**src/rtl/cdb_rr_arbiter.sv**
```systemverilog
// Round-robin arbiter for the common data bus: picks at most one pending
// functional-unit result per cycle and registers it as the CDB broadcast.
module cdb_rr_arbiter #(
    parameter int N_REQ  = 4,
    parameter int TAG_W  = 6,
    parameter int DATA_W = 32,
    localparam int SRC_W = (N_REQ > 1) ? $clog2(N_REQ) : 1
) (
    input  logic                      clk,
    input  logic                      rstn,
    input  logic                      flush,
    input  logic [N_REQ-1:0]          req_valid,
    input  logic [N_REQ*TAG_W-1:0]    req_tag,
    input  logic [N_REQ*DATA_W-1:0]   req_data,
    output logic [N_REQ-1:0]          req_ready,
    output logic                      cdb_valid,
    output logic [TAG_W-1:0]          cdb_tag,
    output logic [DATA_W-1:0]         cdb_data,
    output logic [SRC_W-1:0]          cdb_src
);

    localparam logic [SRC_W:0]   N_EXT = (SRC_W+1)'(N_REQ);
    localparam logic [SRC_W-1:0] LAST  = SRC_W'(N_REQ - 1);

    logic [SRC_W-1:0]  rr_ptr;
    logic [SRC_W:0]    cand;
    logic [SRC_W-1:0]  gidx;
    logic              found;
    logic              grant;
    logic [SRC_W-1:0]  ptr_next;
    logic [TAG_W-1:0]  grant_tag;
    logic [DATA_W-1:0] grant_data;

    // Circular search starting at rr_ptr; the first valid hit wins.
    always_comb begin
        cand  = '0;
        gidx  = '0;
        found = 1'b0;
        for (int k = 0; k < N_REQ; k++) begin
            cand = {1'b0, rr_ptr} + (SRC_W+1)'(k);
            if (cand >= N_EXT)
                cand = cand - N_EXT;
            if (!found && req_valid[cand[SRC_W-1:0]]) begin
                found = 1'b1;
                gidx  = cand[SRC_W-1:0];
            end
        end
    end

    assign grant = found && !flush && rstn;

    always_comb begin
        req_ready = '0;
        if (grant)
            req_ready[gidx] = 1'b1;
    end

    assign ptr_next   = (gidx == LAST) ? '0 : gidx + 1'b1;
    assign grant_tag  = req_tag[int'(gidx)*TAG_W +: TAG_W];
    assign grant_data = req_data[int'(gidx)*DATA_W +: DATA_W];

    // Broadcast register; tag/data/src keep their last values on idle cycles.
    always_ff @(posedge clk or negedge rstn) begin
        if (!rstn) begin
            cdb_valid <= 1'b0;
            cdb_tag   <= '0;
            cdb_data  <= '0;
            cdb_src   <= '0;
            rr_ptr    <= '0;
        end else if (grant) begin
            cdb_valid <= 1'b1;
            cdb_tag   <= grant_tag;
            cdb_data  <= grant_data;
            cdb_src   <= gidx;
            rr_ptr    <= ptr_next;
        end else begin
            cdb_valid <= 1'b0;
        end
    end

endmodule

```
**config.mk**
```make
export PLATFORM = ihp-sg13g2
export DESIGN_NAME = cdb_rr_arbiter
export DESIGN_NICKNAME = d
export VERILOG_FILES = /design/src/rtl/cdb_rr_arbiter.sv
export SDC_FILE = /design/constraint.sdc
export NUM_CORES = 1
export LEC_CHECK = 0
export ABC_CLOCK_PERIOD_IN_PS = 3300
export BUFFER_PORTS_ARGS = -buffer_cell sg13g2_buf_2
export CAP_MARGIN = 20
export CELL_PAD_IN_SITES_DETAIL_PLACEMENT = 0
export CELL_PAD_IN_SITES_GLOBAL_PLACEMENT = 1
export CORE_ASPECT_RATIO = 1.25
export CORE_MARGIN = 22
export CORE_UTILIZATION = 38
export DETAILED_ROUTE_END_ITERATION = 6
export GPL_TIMING_DRIVEN = 0
export PLACE_DENSITY = 0.94
export SETUP_SLACK_MARGIN = 0.05
export SKIP_CTS_REPAIR_TIMING = 1
export SLEW_MARGIN = 5
export SYNTH_ARGS = -nofsm -noshare
export SYNTH_HDL_FRONTEND = slang
export SYNTH_SLANG_ARGS = --single-unit
```
**constraint.sdc**
```tcl
create_clock -name clk -period 3.3 [get_ports clk]
set_input_delay 0.495 -clock clk [delete_from_list [all_inputs] [get_ports clk]]
set_output_delay 0.495 -clock clk [all_outputs]
set_load 0.03 [all_outputs]
```
======== Yosys cells after proc, flatten, opt, wreduce, memory -nomap -nowiden ========
Index checks and enable logic that the tools add are counted.
storage, ports and cells
  register bits ........................... 43
  bits of input ports ..................... 159
  output and inout bits ................... 45
  word-level logic and storage cells ...... 62
cells by class
  add/subtract/negate cells ............... 8
  multiply operators ...................... 1
  $lt $le $gt $ge ......................... 10
  eq/ne operators ......................... 1
  shift-type cells ........................ 2
  muxes and demuxes ....................... 25
  reduce and logical (&&, ||, !) cells .... 10
operator list
  cell                 count
  $shiftx 128x8->32    1
  $shiftx 24x6->6      1
  $mux 2               9
  $lt 2x3->1 const B   5
  $mux 1               10
  $ge 3x3->1 const B   3
  $bmux 1 s2           4
  $sub 2x1->2 const B  4
  $add 2x2->3 const B  2
  $logic_and 1x1->1    6
  $logic_not 1->1      4
  $mul 2x2->4 const B  1
  $mux 4               1
  $add 2x1->3 const B  1
  $ge 2x3->1 const B   1
  $add 2x1->2 const B  1
  $demux 1 s2          1
  $eq 2x2->1 const B   1
  $ge 2x1->1 const B   1

======== Longest topological paths before layout ========
Gate-level depths: netlist of run 1.
  word-level depth ........................ 19
  mapped depth ............................ 9
  mapped depth without buffers ............ 6

======== Least setup slack after synthesis of run 1 ========
Ideal clock, no wire load.
  kind .................................... input to output
  start point ............................. in req_valid[0]
  end point ............................... out req_ready[3]
  data arrival time ....................... 1.327 ns
  data required time ...................... 2.805 ns
  slack ................................... 1.478 ns
  stages on the path ...................... 7
  path buffers ............................ 3
  cells stage by stage .................... buf_16 nor2b_2 a21o_1 a221oi_1 buf_8 buf_16 and3_1
on the way
  word-level cells in the longest chain between the ends .. 17
  elaborated cells between the ends (all ways) .. 30
  those cells by class .................... 2 x order compare; 19 x mux; 9 x reduce/logical
RTL lines
  element                                                                line  source
  start: declaration                                                     12    input logic [N_REQ-1:0] req_valid,
  $bmux 1 s2                                                             43    if (!found && req_valid[cand[SRC_W-1:0]]) begin
  $mux 1 (not written as such)                                           43
  $mux 1                                                                 43
  $logic_not 1->1                                                        43
  $logic_and 1x1->1                                                      43
  $mux 1                                                                 43
  $logic_not 1->1                                                        43
  $logic_and 1x1->1                                                      43
  $mux 1                                                                 43
  $logic_not 1->1                                                        43
  $logic_and 1x1->1                                                      43
  $mux 2                                                                 43
  $lt 2x3->1 (not written as such) / $ge 2x1->1 (equally long branches)  55    req_ready[gidx] = 1'b1;
  $logic_and 1x1->1 (not written as such)                                55
  $mux 1 (not written as such)                                           55
  $demux 1 s2                                                            55
  $mux 4 (*)                                                             54    if (grant)
  end: declaration                                                       15    output logic [N_REQ-1:0] req_ready,
Every way passes the cells marked *; elsewhere a longest branch is shown, timed or not. The select of a mux whose other input is x is not followed.

======== Worst setup path in the final report of run 1 ========
  start point ............................. in rstn
  end point ............................... out req_ready[3]
on the way
  word-level cells in the longest chain between the ends .. 2
RTL lines
  element             line  source
  start: declaration  10    input logic rstn,
  $logic_and 1x1->1   50    assign grant = found && !flush && rstn;
  via grant           29    logic grant;
  $mux 4              54
The timed path passes the listed nets, and every way through them passes these cells.

==> metrics, run 1 <==
max-fanout violation count=0; Req. time, crit path=2.80 ns; Crit. End Element=output pin; post-synthesis mux area share=11.29%; Synth area leader=dfrbpq_1; gr ovfl total=0; Setup Total Neg Slack=0 ns; DRC errors left=0; clk sinks=43; CTS root buffer=buf_8; IO Pins=204; Antenna Cells=0; Compound-Gate Fraction of Synth Area=27.47%; Post-Syn Area=6447 µm²; die span in y=189.6 µm; CP startpoint kind=primary input; nets=862; ANT nets after route=0; synthesized instance count=450; core footprint=16690 µm²; CP Class=in -> out; Routed Metal3 length=8592 µm; Max FO, Critical Path=8; DR vias=4134; area post-placement=8564 µm²; Power Density=240.3 nW/µm²; Die Span X=160.5 µm; TritonCTS clock tree=done; unrepaired setup endpoints after global routing=no; yosys synthesis warning count=1; skew final=0.002387 ns; minimum clock period=2.598 ns; GP Congestion=0.5989; Vias/cell=5.856; fin area=8803 µm²; WL Metal4=1008 µm; number of buffers created by CTS=9; Metal2 WL=12430 µm; Clock Latency Late Sink=0.17 ns; Clk pin slew, worst setup/hold paths=0.03 ns; Pre-Repair DR Iteration Count=4; Final Max Slew Viols=0; initial antenna violation count=0; Yosys reg bits=43; drt total wl=22070 µm; WL/cell=31.26 µm; measured slew at the worst slew-check pin=0.2715 ns; outcome=completed; CP arrival=2.10 ns; Max Clock Freq=384.8 MHz; initial drt markers=267; post-synthesis sequential area ratio=32.68%; Leak=542.2 nW; Final Hold Fails=0; xor/xnor share of the synthesized area=0%; tapcell count=0; Max-slew headroom=89.17%; HP Class=reg -> reg; CTS max path bufs=2; PortBufs=199; number of fill cells=1035; VDD IR max=4177 µV; top post-synthesis cells by area=dfrbpq_1 33%, a21oi_1 15%, mux2_1 11%; row cnt=38; share of post-route cells with drive strength above 1=36.26%; setup violators final=0; most common cell after layout, fill and taps aside=buf_2; pin count of the biggest net entering global routing=9; post-synth top area share=32.68%; area delta synth->final=36.56%; vias in the first global route=4193; full die area=30430 µm²; main combinational cell family by area after synthesis=compound AO/OA/AOI/OAI gates; period utilization=78.74%; dpl hpwl=18690 µm; simple-gate area share of the yosys netlist=17.25%; MaxCap Viol Count=0; syn_area_per_cell=14.33 µm²; commonest non-fill, non-tap cells in the layout=224 x buf_2, 104 x a21oi_1, 69 x nor2_1; first-pass GRT wire length=31620 µm; Synth cell types=27; syn_nets=609; Starting Density=38.64%; GRT Util Overall=9.600%; H-tree Lvls=3
## state kept, by name, indices dropped and copies added, names as in the netlist
name / flops
cdb_src: 2
cdb_tag: 6
cdb_valid: 1
rr_ptr: 2
cdb_data: 32
## where the power goes
part	internal (mW)	total [mW]	switching (mW)
logic	0.401	0.863	0.462
registers	0.853	0.896	0.0430
clock network	0.205	0.357	0.152
total	1.46	2.12	0.656
## area by class of cell
cell class / count / area (µm²) / share of cell area [%]
clock inverters: 5 / 27.22 / 0.3092
multi-input cells: 357 / 3611 / 41.01
flip-flops and latches: 43 / 2107 / 23.93
repair buffers: 242 / 2117 / 24.05
inverters: 5 / 34.47 / 0.3916
plain buffers: 45 / 694.9 / 7.894
clock buffers: 9 / 212.3 / 2.411
## through the flow
stage / utilization, % / hold WS, ns / power [mW] / worst slack [ns] / std cells
floorplan: - / 0.3175 / 1.450 / 1.478 / 450
global placement: 49.46 / 0.3078 / 1.713 / 0.9739 / 649
detailed placement: 51.33 / 0.3186 / 1.765 / 0.6637 / 692
CTS: 52.76 / 0.3260 / 2.125 / 0.6593 / 706
global route: 52.76 / 0.3399 / 2.215 / 0.5430 / 706
finish: 52.76 / 0.3216 / 2.116 / 0.7015 / 706
## critical path, stage by stage
cell	delay, ns
buf_2	0.07
buf_1	0.13
buf_1	0.27
nor2b_1	0.16
nand2_1	0.05
buf_4	0.10
inv_4	0.03
buf_1	0.20
buf_4	0.16
buf_1	0.16
and3_1	0.15
buf_2	0.11
## logic make-up (layout without fill, tap and decap cells)
logic type,count (synthesis),after routing
flops,43,43
compound gates,177,177
buf+inv,50,306
simple gates,140,140
mux,40,40
## synth_stat cells (all sizes together)
cell type	number
a21oi	104
nor2	69
buf	45
dfrbpq	43
a21o	40
mux2	40
o21ai	28
nand2	27
nor2b	18
nand2b	17
inv	5
or2	4
a221oi	3
a22oi	2
and2	2
and3	1
nor3	1
or4	1
## metal layers
layer / GRT usage, % / part of all wire [%] / vias up
Metal1: - / - / 2091
Metal2: 26.65 / 56 / 1902
Metal5: 0 / 0.17 / -
Metal3: 13.28 / 39 / 139
Metal4: 0.1047 / 4.6 / 2
## worst paths after layout
check | startpoint | endpoint | slack (ns) | depth (start not counted)
worst max register to register | rr_ptr[1] | cdb_data[15] | 1.64 | 9
max in group asynchronous | rstn | cdb_data[30] | 2.29 | 3
worst min-delay path | cdb_src[0] | cdb_src[0] | 0.32 | 1
worst max-delay path | rstn | req_ready[3] | 0.70 | 12
min in group asynchronous | rstn | cdb_tag[4] | 0.65 | 2
worst min register to register | cdb_src[0] | cdb_src[0] | 0.32 | 1
Note: power is estimated with default switching activity, not from simulation.
==> run 2: changes to the inputs <==
Settings changed: ABC_CLOCK_PERIOD_IN_PS 3300 to 2200, CORE_UTILIZATION 38 to 32, PLACE_DENSITY 0.94 to 0.84.
Clock period 3.3 ns to 2.2 ns, I/O delays scaled along.
==> run 2 against run 1 <==
Compared with the run above: via count fell by 0.90%; sequential power increased by 50%; largest power group unchanged; critical path type unchanged; sequential share of layout area barely moved; critical endpoint is now req_ready[1]; global-route usage down 0.85 points.
==> metrics, run 2 (synthesized netlist as in run 1, its figures left out) <==
worst r2r src=rr_ptr[1]; Most flops, register=cdb_data; Final Non-Filler Cells=705; setup violators final=0; Clock Latency Late Sink=0.18 ns; nets=861; part of the power in the clock network=16.9%; ANT nets after route=0; pin count of the biggest net entering global routing=9; minimum clock period=2.053 ns; Antenna Cells=0; number of fill cells=1281; most common cell after layout, fill and taps aside=buf_2; unrepaired setup endpoints after global routing=no; cell depth of the worst hold path=1; Power Density=360.6 nW/µm²; Final WS setup=0.1465 ns; Seq. cell area=2107 µm²; share of post-route cells with drive strength above 1=37.02%; GP Congestion=0.5974; row cnt=41; WL/cell=32.46 µm; Max-slew headroom=88.70%; Largest register FFs=32; Vias/cell=5.811; number of buffers created by CTS=9; Starting Density=32.83%; Req. time, crit path=1.87 ns; period utilization=93.34%; vias in the first global route=4277; CTS max path bufs=2; part of the power in registers=42.3%; measured slew at the worst slew-check pin=0.2832 ns; Leak=721.6 nW; worst reg2reg path depth=9; VDD IR max=4594 µV; hold worst-path end=cdb_src[1]; max-fanout violation count=0; HP Class=reg -> reg; IO Pins=204; Cells after DPL=692; tapcell count=0; r2r setup slk=0.52 ns; dpl hpwl=19500 µm; Max FO, Critical Path=8; core footprint=19640 µm²; P_int=2.190 mW; CTS root buffer=buf_8; CP startpoint=rstn; reg2reg end=cdb_data[17]; PortBufs=199; die span in y=202.7 µm; Pre-Repair DR Iteration Count=4; Final Max Slew Viols=0; Max Clock Freq=487.0 MHz; GRT Util Overall=8.753%; initial antenna violation count=0; final core utilization=44.89%; CP Class=in -> out; TritonCTS clock tree=done; DRC errors left=0; initial drt markers=234; first-pass GRT wire length=32850 µm; Hold Crit Start=cdb_src[1]; H-tree Lvls=3; Net Sw Power=987.8 µW; total power=3.179 mW; clk sinks=43; Die Span X=171.0 µm; logic gate share of total power=40.8%; Largest regs=cdb_data (32), cdb_tag (6); Clk pin slew, worst setup/hold paths=0.03 ns; CP arrival=1.72 ns; full die area=34650 µm²; Crit. End Element=output pin; skew final=0.004388 ns; outcome=completed; DR vias=4097; gr ovfl total=0; Final Hold Fails=0; CP startpoint kind=primary input; area delta synth->final=36.76%; commonest non-fill, non-tap cells in the layout=227 x buf_2, 104 x a21oi_1, 69 x nor2_1; MaxCap Viol Count=0; Post-Place Setup Slack=-0.3761 ns; drt total wl=22880 µm; Multi-input gate area=3611 µm²; Sw Share=31.07%
[run 2: changes by cell type in the layout (fill, tap and decap cells not counted)]
| cell | previous run | this run |
|---|---|---|
| buf_4 | 7 | 9 |
| buf_1 | 46 | 40 |
| buf_2 | 224 | 227 |
[run 2: power by group through the flow]
stage | registers [mW] | logic, mW | clock network, mW
finish | 1.34 | 1.30 | 0.538
global route | 1.36 | 1.40 | 0.587
CTS | 1.35 | 1.31 | 0.552
detailed placement | 1.35 | 1.30 | 0
global placement | 1.35 | 1.23 | 0
floorplan | 1.52 | 0.654 | 0
[run 2: how the worst max path moves through the flow]
stage | to
floorplan | req_ready[3]
global placement | req_ready[1]
detailed placement | req_ready[3]
CTS | req_ready[3]
global route | req_ready[1]
finish | req_ready[1]
[run 2: final cells by class]
cell class	instances	share of cell area, %
clock buffer	9	2.408
clock inverter	5	0.3087
inverter	5	0.3910
timing repair buffer	241	24.16
multi-input combinational	357	40.95
sequential	43	23.89
buffer	45	7.882
[run 2: critical path, stage by stage]
cell and delay, ns:
buf_2 0.13, buf_4 0.16, buf_4 0.14, nor2b_1 0.11, nand2_1 0.05, buf_4 0.11, inv_4 0.04, buf_2 0.14
buf_4 0.13, buf_2 0.12, and2_1 0.13, buf_2 0.13
[run 2: through the flow]
step | hold WS [ns] | instance area (µm²) | setup TNS [ns]
final | 0.3314 | 8816 | 0
after global routing | 0.3539 | 8816 | 0
after CTS | 0.3422 | 8803 | -0.7504
after detailed placement | 0.3345 | 8564 | -5.225
after global placement | 0.3081 | 8252 | 0
after floorplan | 0.3175 | 6447 | 0
[run 2: routing by layer]
layer   vias to the layer above  track usage [%]  wire, µm  share of wire (%)
Metal5                        -                0         0                  0
Metal1                     2088                -         -                  -
Metal2                     1904            22.61     12550                 55
Metal3                      105            13.18      9609                 42
Metal4                        0           0.2307       725                3.2
==> run 3: changes to the inputs <==
Settings changed: ABC_CLOCK_PERIOD_IN_PS 2200 to 2400, CORE_UTILIZATION 32 to 38, PLACE_DENSITY 0.84 to 0.94.
Clock period 2.2 ns to 2.4 ns, I/O delays scaled along.
==> run 3 against run 2 <==
Compared with the run above: sequential power decreased by 8%; cell count increased by 0.14%; worst hold slack got worse by 0.0099 ns; critical endpoint is now req_ready[3]; highest routed layer is now Metal5.
==> metrics, run 3 (synthesized netlist as in run 1, its figures left out) <==
reg2reg end=cdb_data[4]; most common cell after layout, fill and taps aside=buf_2; Starting Density=38.64%; clk sinks=43; Max FO, Critical Path=8; skew final=0.002462 ns; Most flops, register=cdb_data; GP Congestion=0.5989; vias in the first global route=4193; crit-path max cell delay=0.20 ns; Worst Setup EP=req_ready[3]; minimum clock period=2.136 ns; H-tree Lvls=3; Die Span X=160.5 µm; DRC errors left=0; die span in y=189.6 µm; part of the power in registers=42.3%; row cnt=38; HP Class=reg -> reg; full die area=30430 µm²; Power Density=330.5 nW/µm²; Clock Latency Late Sink=0.18 ns; hold slack final=0.3216 ns; ANT nets after route=0; Req. time, crit path=2.04 ns; VDD IR max=5745 µV; DR vias=4135; Leak=541.5 nW; Setup Total Neg Slack=0 ns; Largest register FFs=32; gr ovfl total=0; most used cell along the critical path=buf_2; Antenna Cells=0; Cells after DPL=692; worst reg2reg path depth=10; drt total wl=22060 µm; Vias/cell=5.857; Max Clock Freq=468.2 MHz; WL/cell=31.25 µm; CP startpoint=rstn; tapcell count=0; dpl hpwl=18690 µm; initial drt markers=240; MaxCap Viol Count=0; nets=862; critical-path cell list=buf_2 -> buf_1 -> buf_2 -> nor2b_1 -> nand2_1 -> buf_4 -> inv_4 -> buf_2 -> buf_4 -> buf_1 -> and3_1 -> buf_2; period utilization=89.00%; Largest regs=cdb_data (32), cdb_tag (6); commonest non-fill, non-tap cells in the layout=226 x buf_2, 104 x a21oi_1, 69 x nor2_1; initial antenna violation count=0; Clk pin slew, worst setup/hold paths=0.03 ns; Pre-Repair DR Iteration Count=4; final core utilization=52.78%; WL Metal4=832 µm; r2r setup slk=0.74 ns; CP startpoint kind=primary input; Slowest-stage cell, CP=buf_2; Final Non-Filler Cells=706; unrepaired setup endpoints after global routing=no; Sw Share=31.03%; Max-slew headroom=89.04%; Metal2 WL=12610 µm; Crit. End Element=output pin; share of post-route cells with drive strength above 1=36.54%; number of buffers created by CTS=9; pin count of the biggest net entering global routing=9; measured slew at the worst slew-check pin=0.2749 ns; Final Max Slew Viols=0; first-pass GRT wire length=31620 µm; CTS root buffer=buf_8; Final Hold Fails=0; CP arrival=1.78 ns; P_int=2.007 mW; area delta synth->final=36.62%; core footprint=16690 µm²; IO Pins=204; TritonCTS clock tree=done; Net Sw Power=903.2 µW; part of the power in the clock network=16.9%; PortBufs=199; Routed Metal3 length=8585 µm; setup violators final=0; max-fanout violation count=0; outcome=completed; GRT Util Overall=9.600%; CTS max path bufs=2; worst r2r src=rr_ptr[1]; CP Class=in -> out; logic gate share of total power=40.8%
[run 3: changes by cell type in the layout (fill, tap and decap cells not counted)]
cell / previous run / this run
buf_1: 40 / 44
buf_2: 227 / 226
buf_4: 9 / 7
[run 3: cell type report]
cell class / count / area (µm²)
Fill cell: 1037 / 7878
Clock buffer: 9 / 212.3
Sequential cell: 43 / 2107
Timing Repair Buffer: 242 / 2121
Clock inverter: 5 / 27.22
Multi-Input combinational cell: 357 / 3611
Buffer: 45 / 694.9
Inverter: 5 / 34.47
[run 3: worst min path at each step]
stage | startpoint | end | slack (ns) | cells after the start
2_1_floorplan | rr_ptr[0] | rr_ptr[0] | 0.32 | 2
3_3_place_gp | cdb_src[0] | cdb_src[0] | 0.31 | 1
3_5_place_dp | cdb_src[0] | cdb_src[0] | 0.32 | 1
4_1_cts | cdb_src[0] | cdb_src[0] | 0.33 | 1
5_1_grt | cdb_src[0] | cdb_src[0] | 0.34 | 1
6_report | cdb_src[0] | cdb_src[0] | 0.32 | 1
[run 3: through the flow]
| stage | area (µm²) | total power [mW] | setup slack [ns] |
|---|---|---|---|
| 2_1_floorplan | 6447 | 1.993 | 0.8476 |
| 3_5_place_dp | 8564 | 2.427 | 0.03367 |
| 6_report | 8807 | 2.910 | 0.2640 |
| 4_1_cts | 8803 | 2.921 | 0.02930 |
| 5_1_grt | 8807 | 3.047 | 0.1324 |
| 3_3_place_gp | 8252 | 2.355 | 0.3439 |
[run 3: power by group through the flow]
stage               Clock, mW  Combinational, mW  Sequential, mW
floorplan                   0              0.600            1.39
global placement            0               1.12            1.23
CTS                     0.499               1.19            1.23
finish                  0.491               1.19            1.23
global route            0.527               1.28            1.24
detailed placement          0               1.19            1.24
[run 3: worst max-delay path, delay by kind of cell]
family,cells,cell delay [ns]
buffers and inverters,9,1.08
and+or+nand+nor,3,0.33
[run 3: per-layer routing]
layer	vias up	GRT usage (%)	part of all wire [%]
Metal5	-	0	0.18
Metal4	2	0.1047	3.8
Metal3	142	13.28	39
Metal2	1900	26.65	57
Metal1	2091	-	-
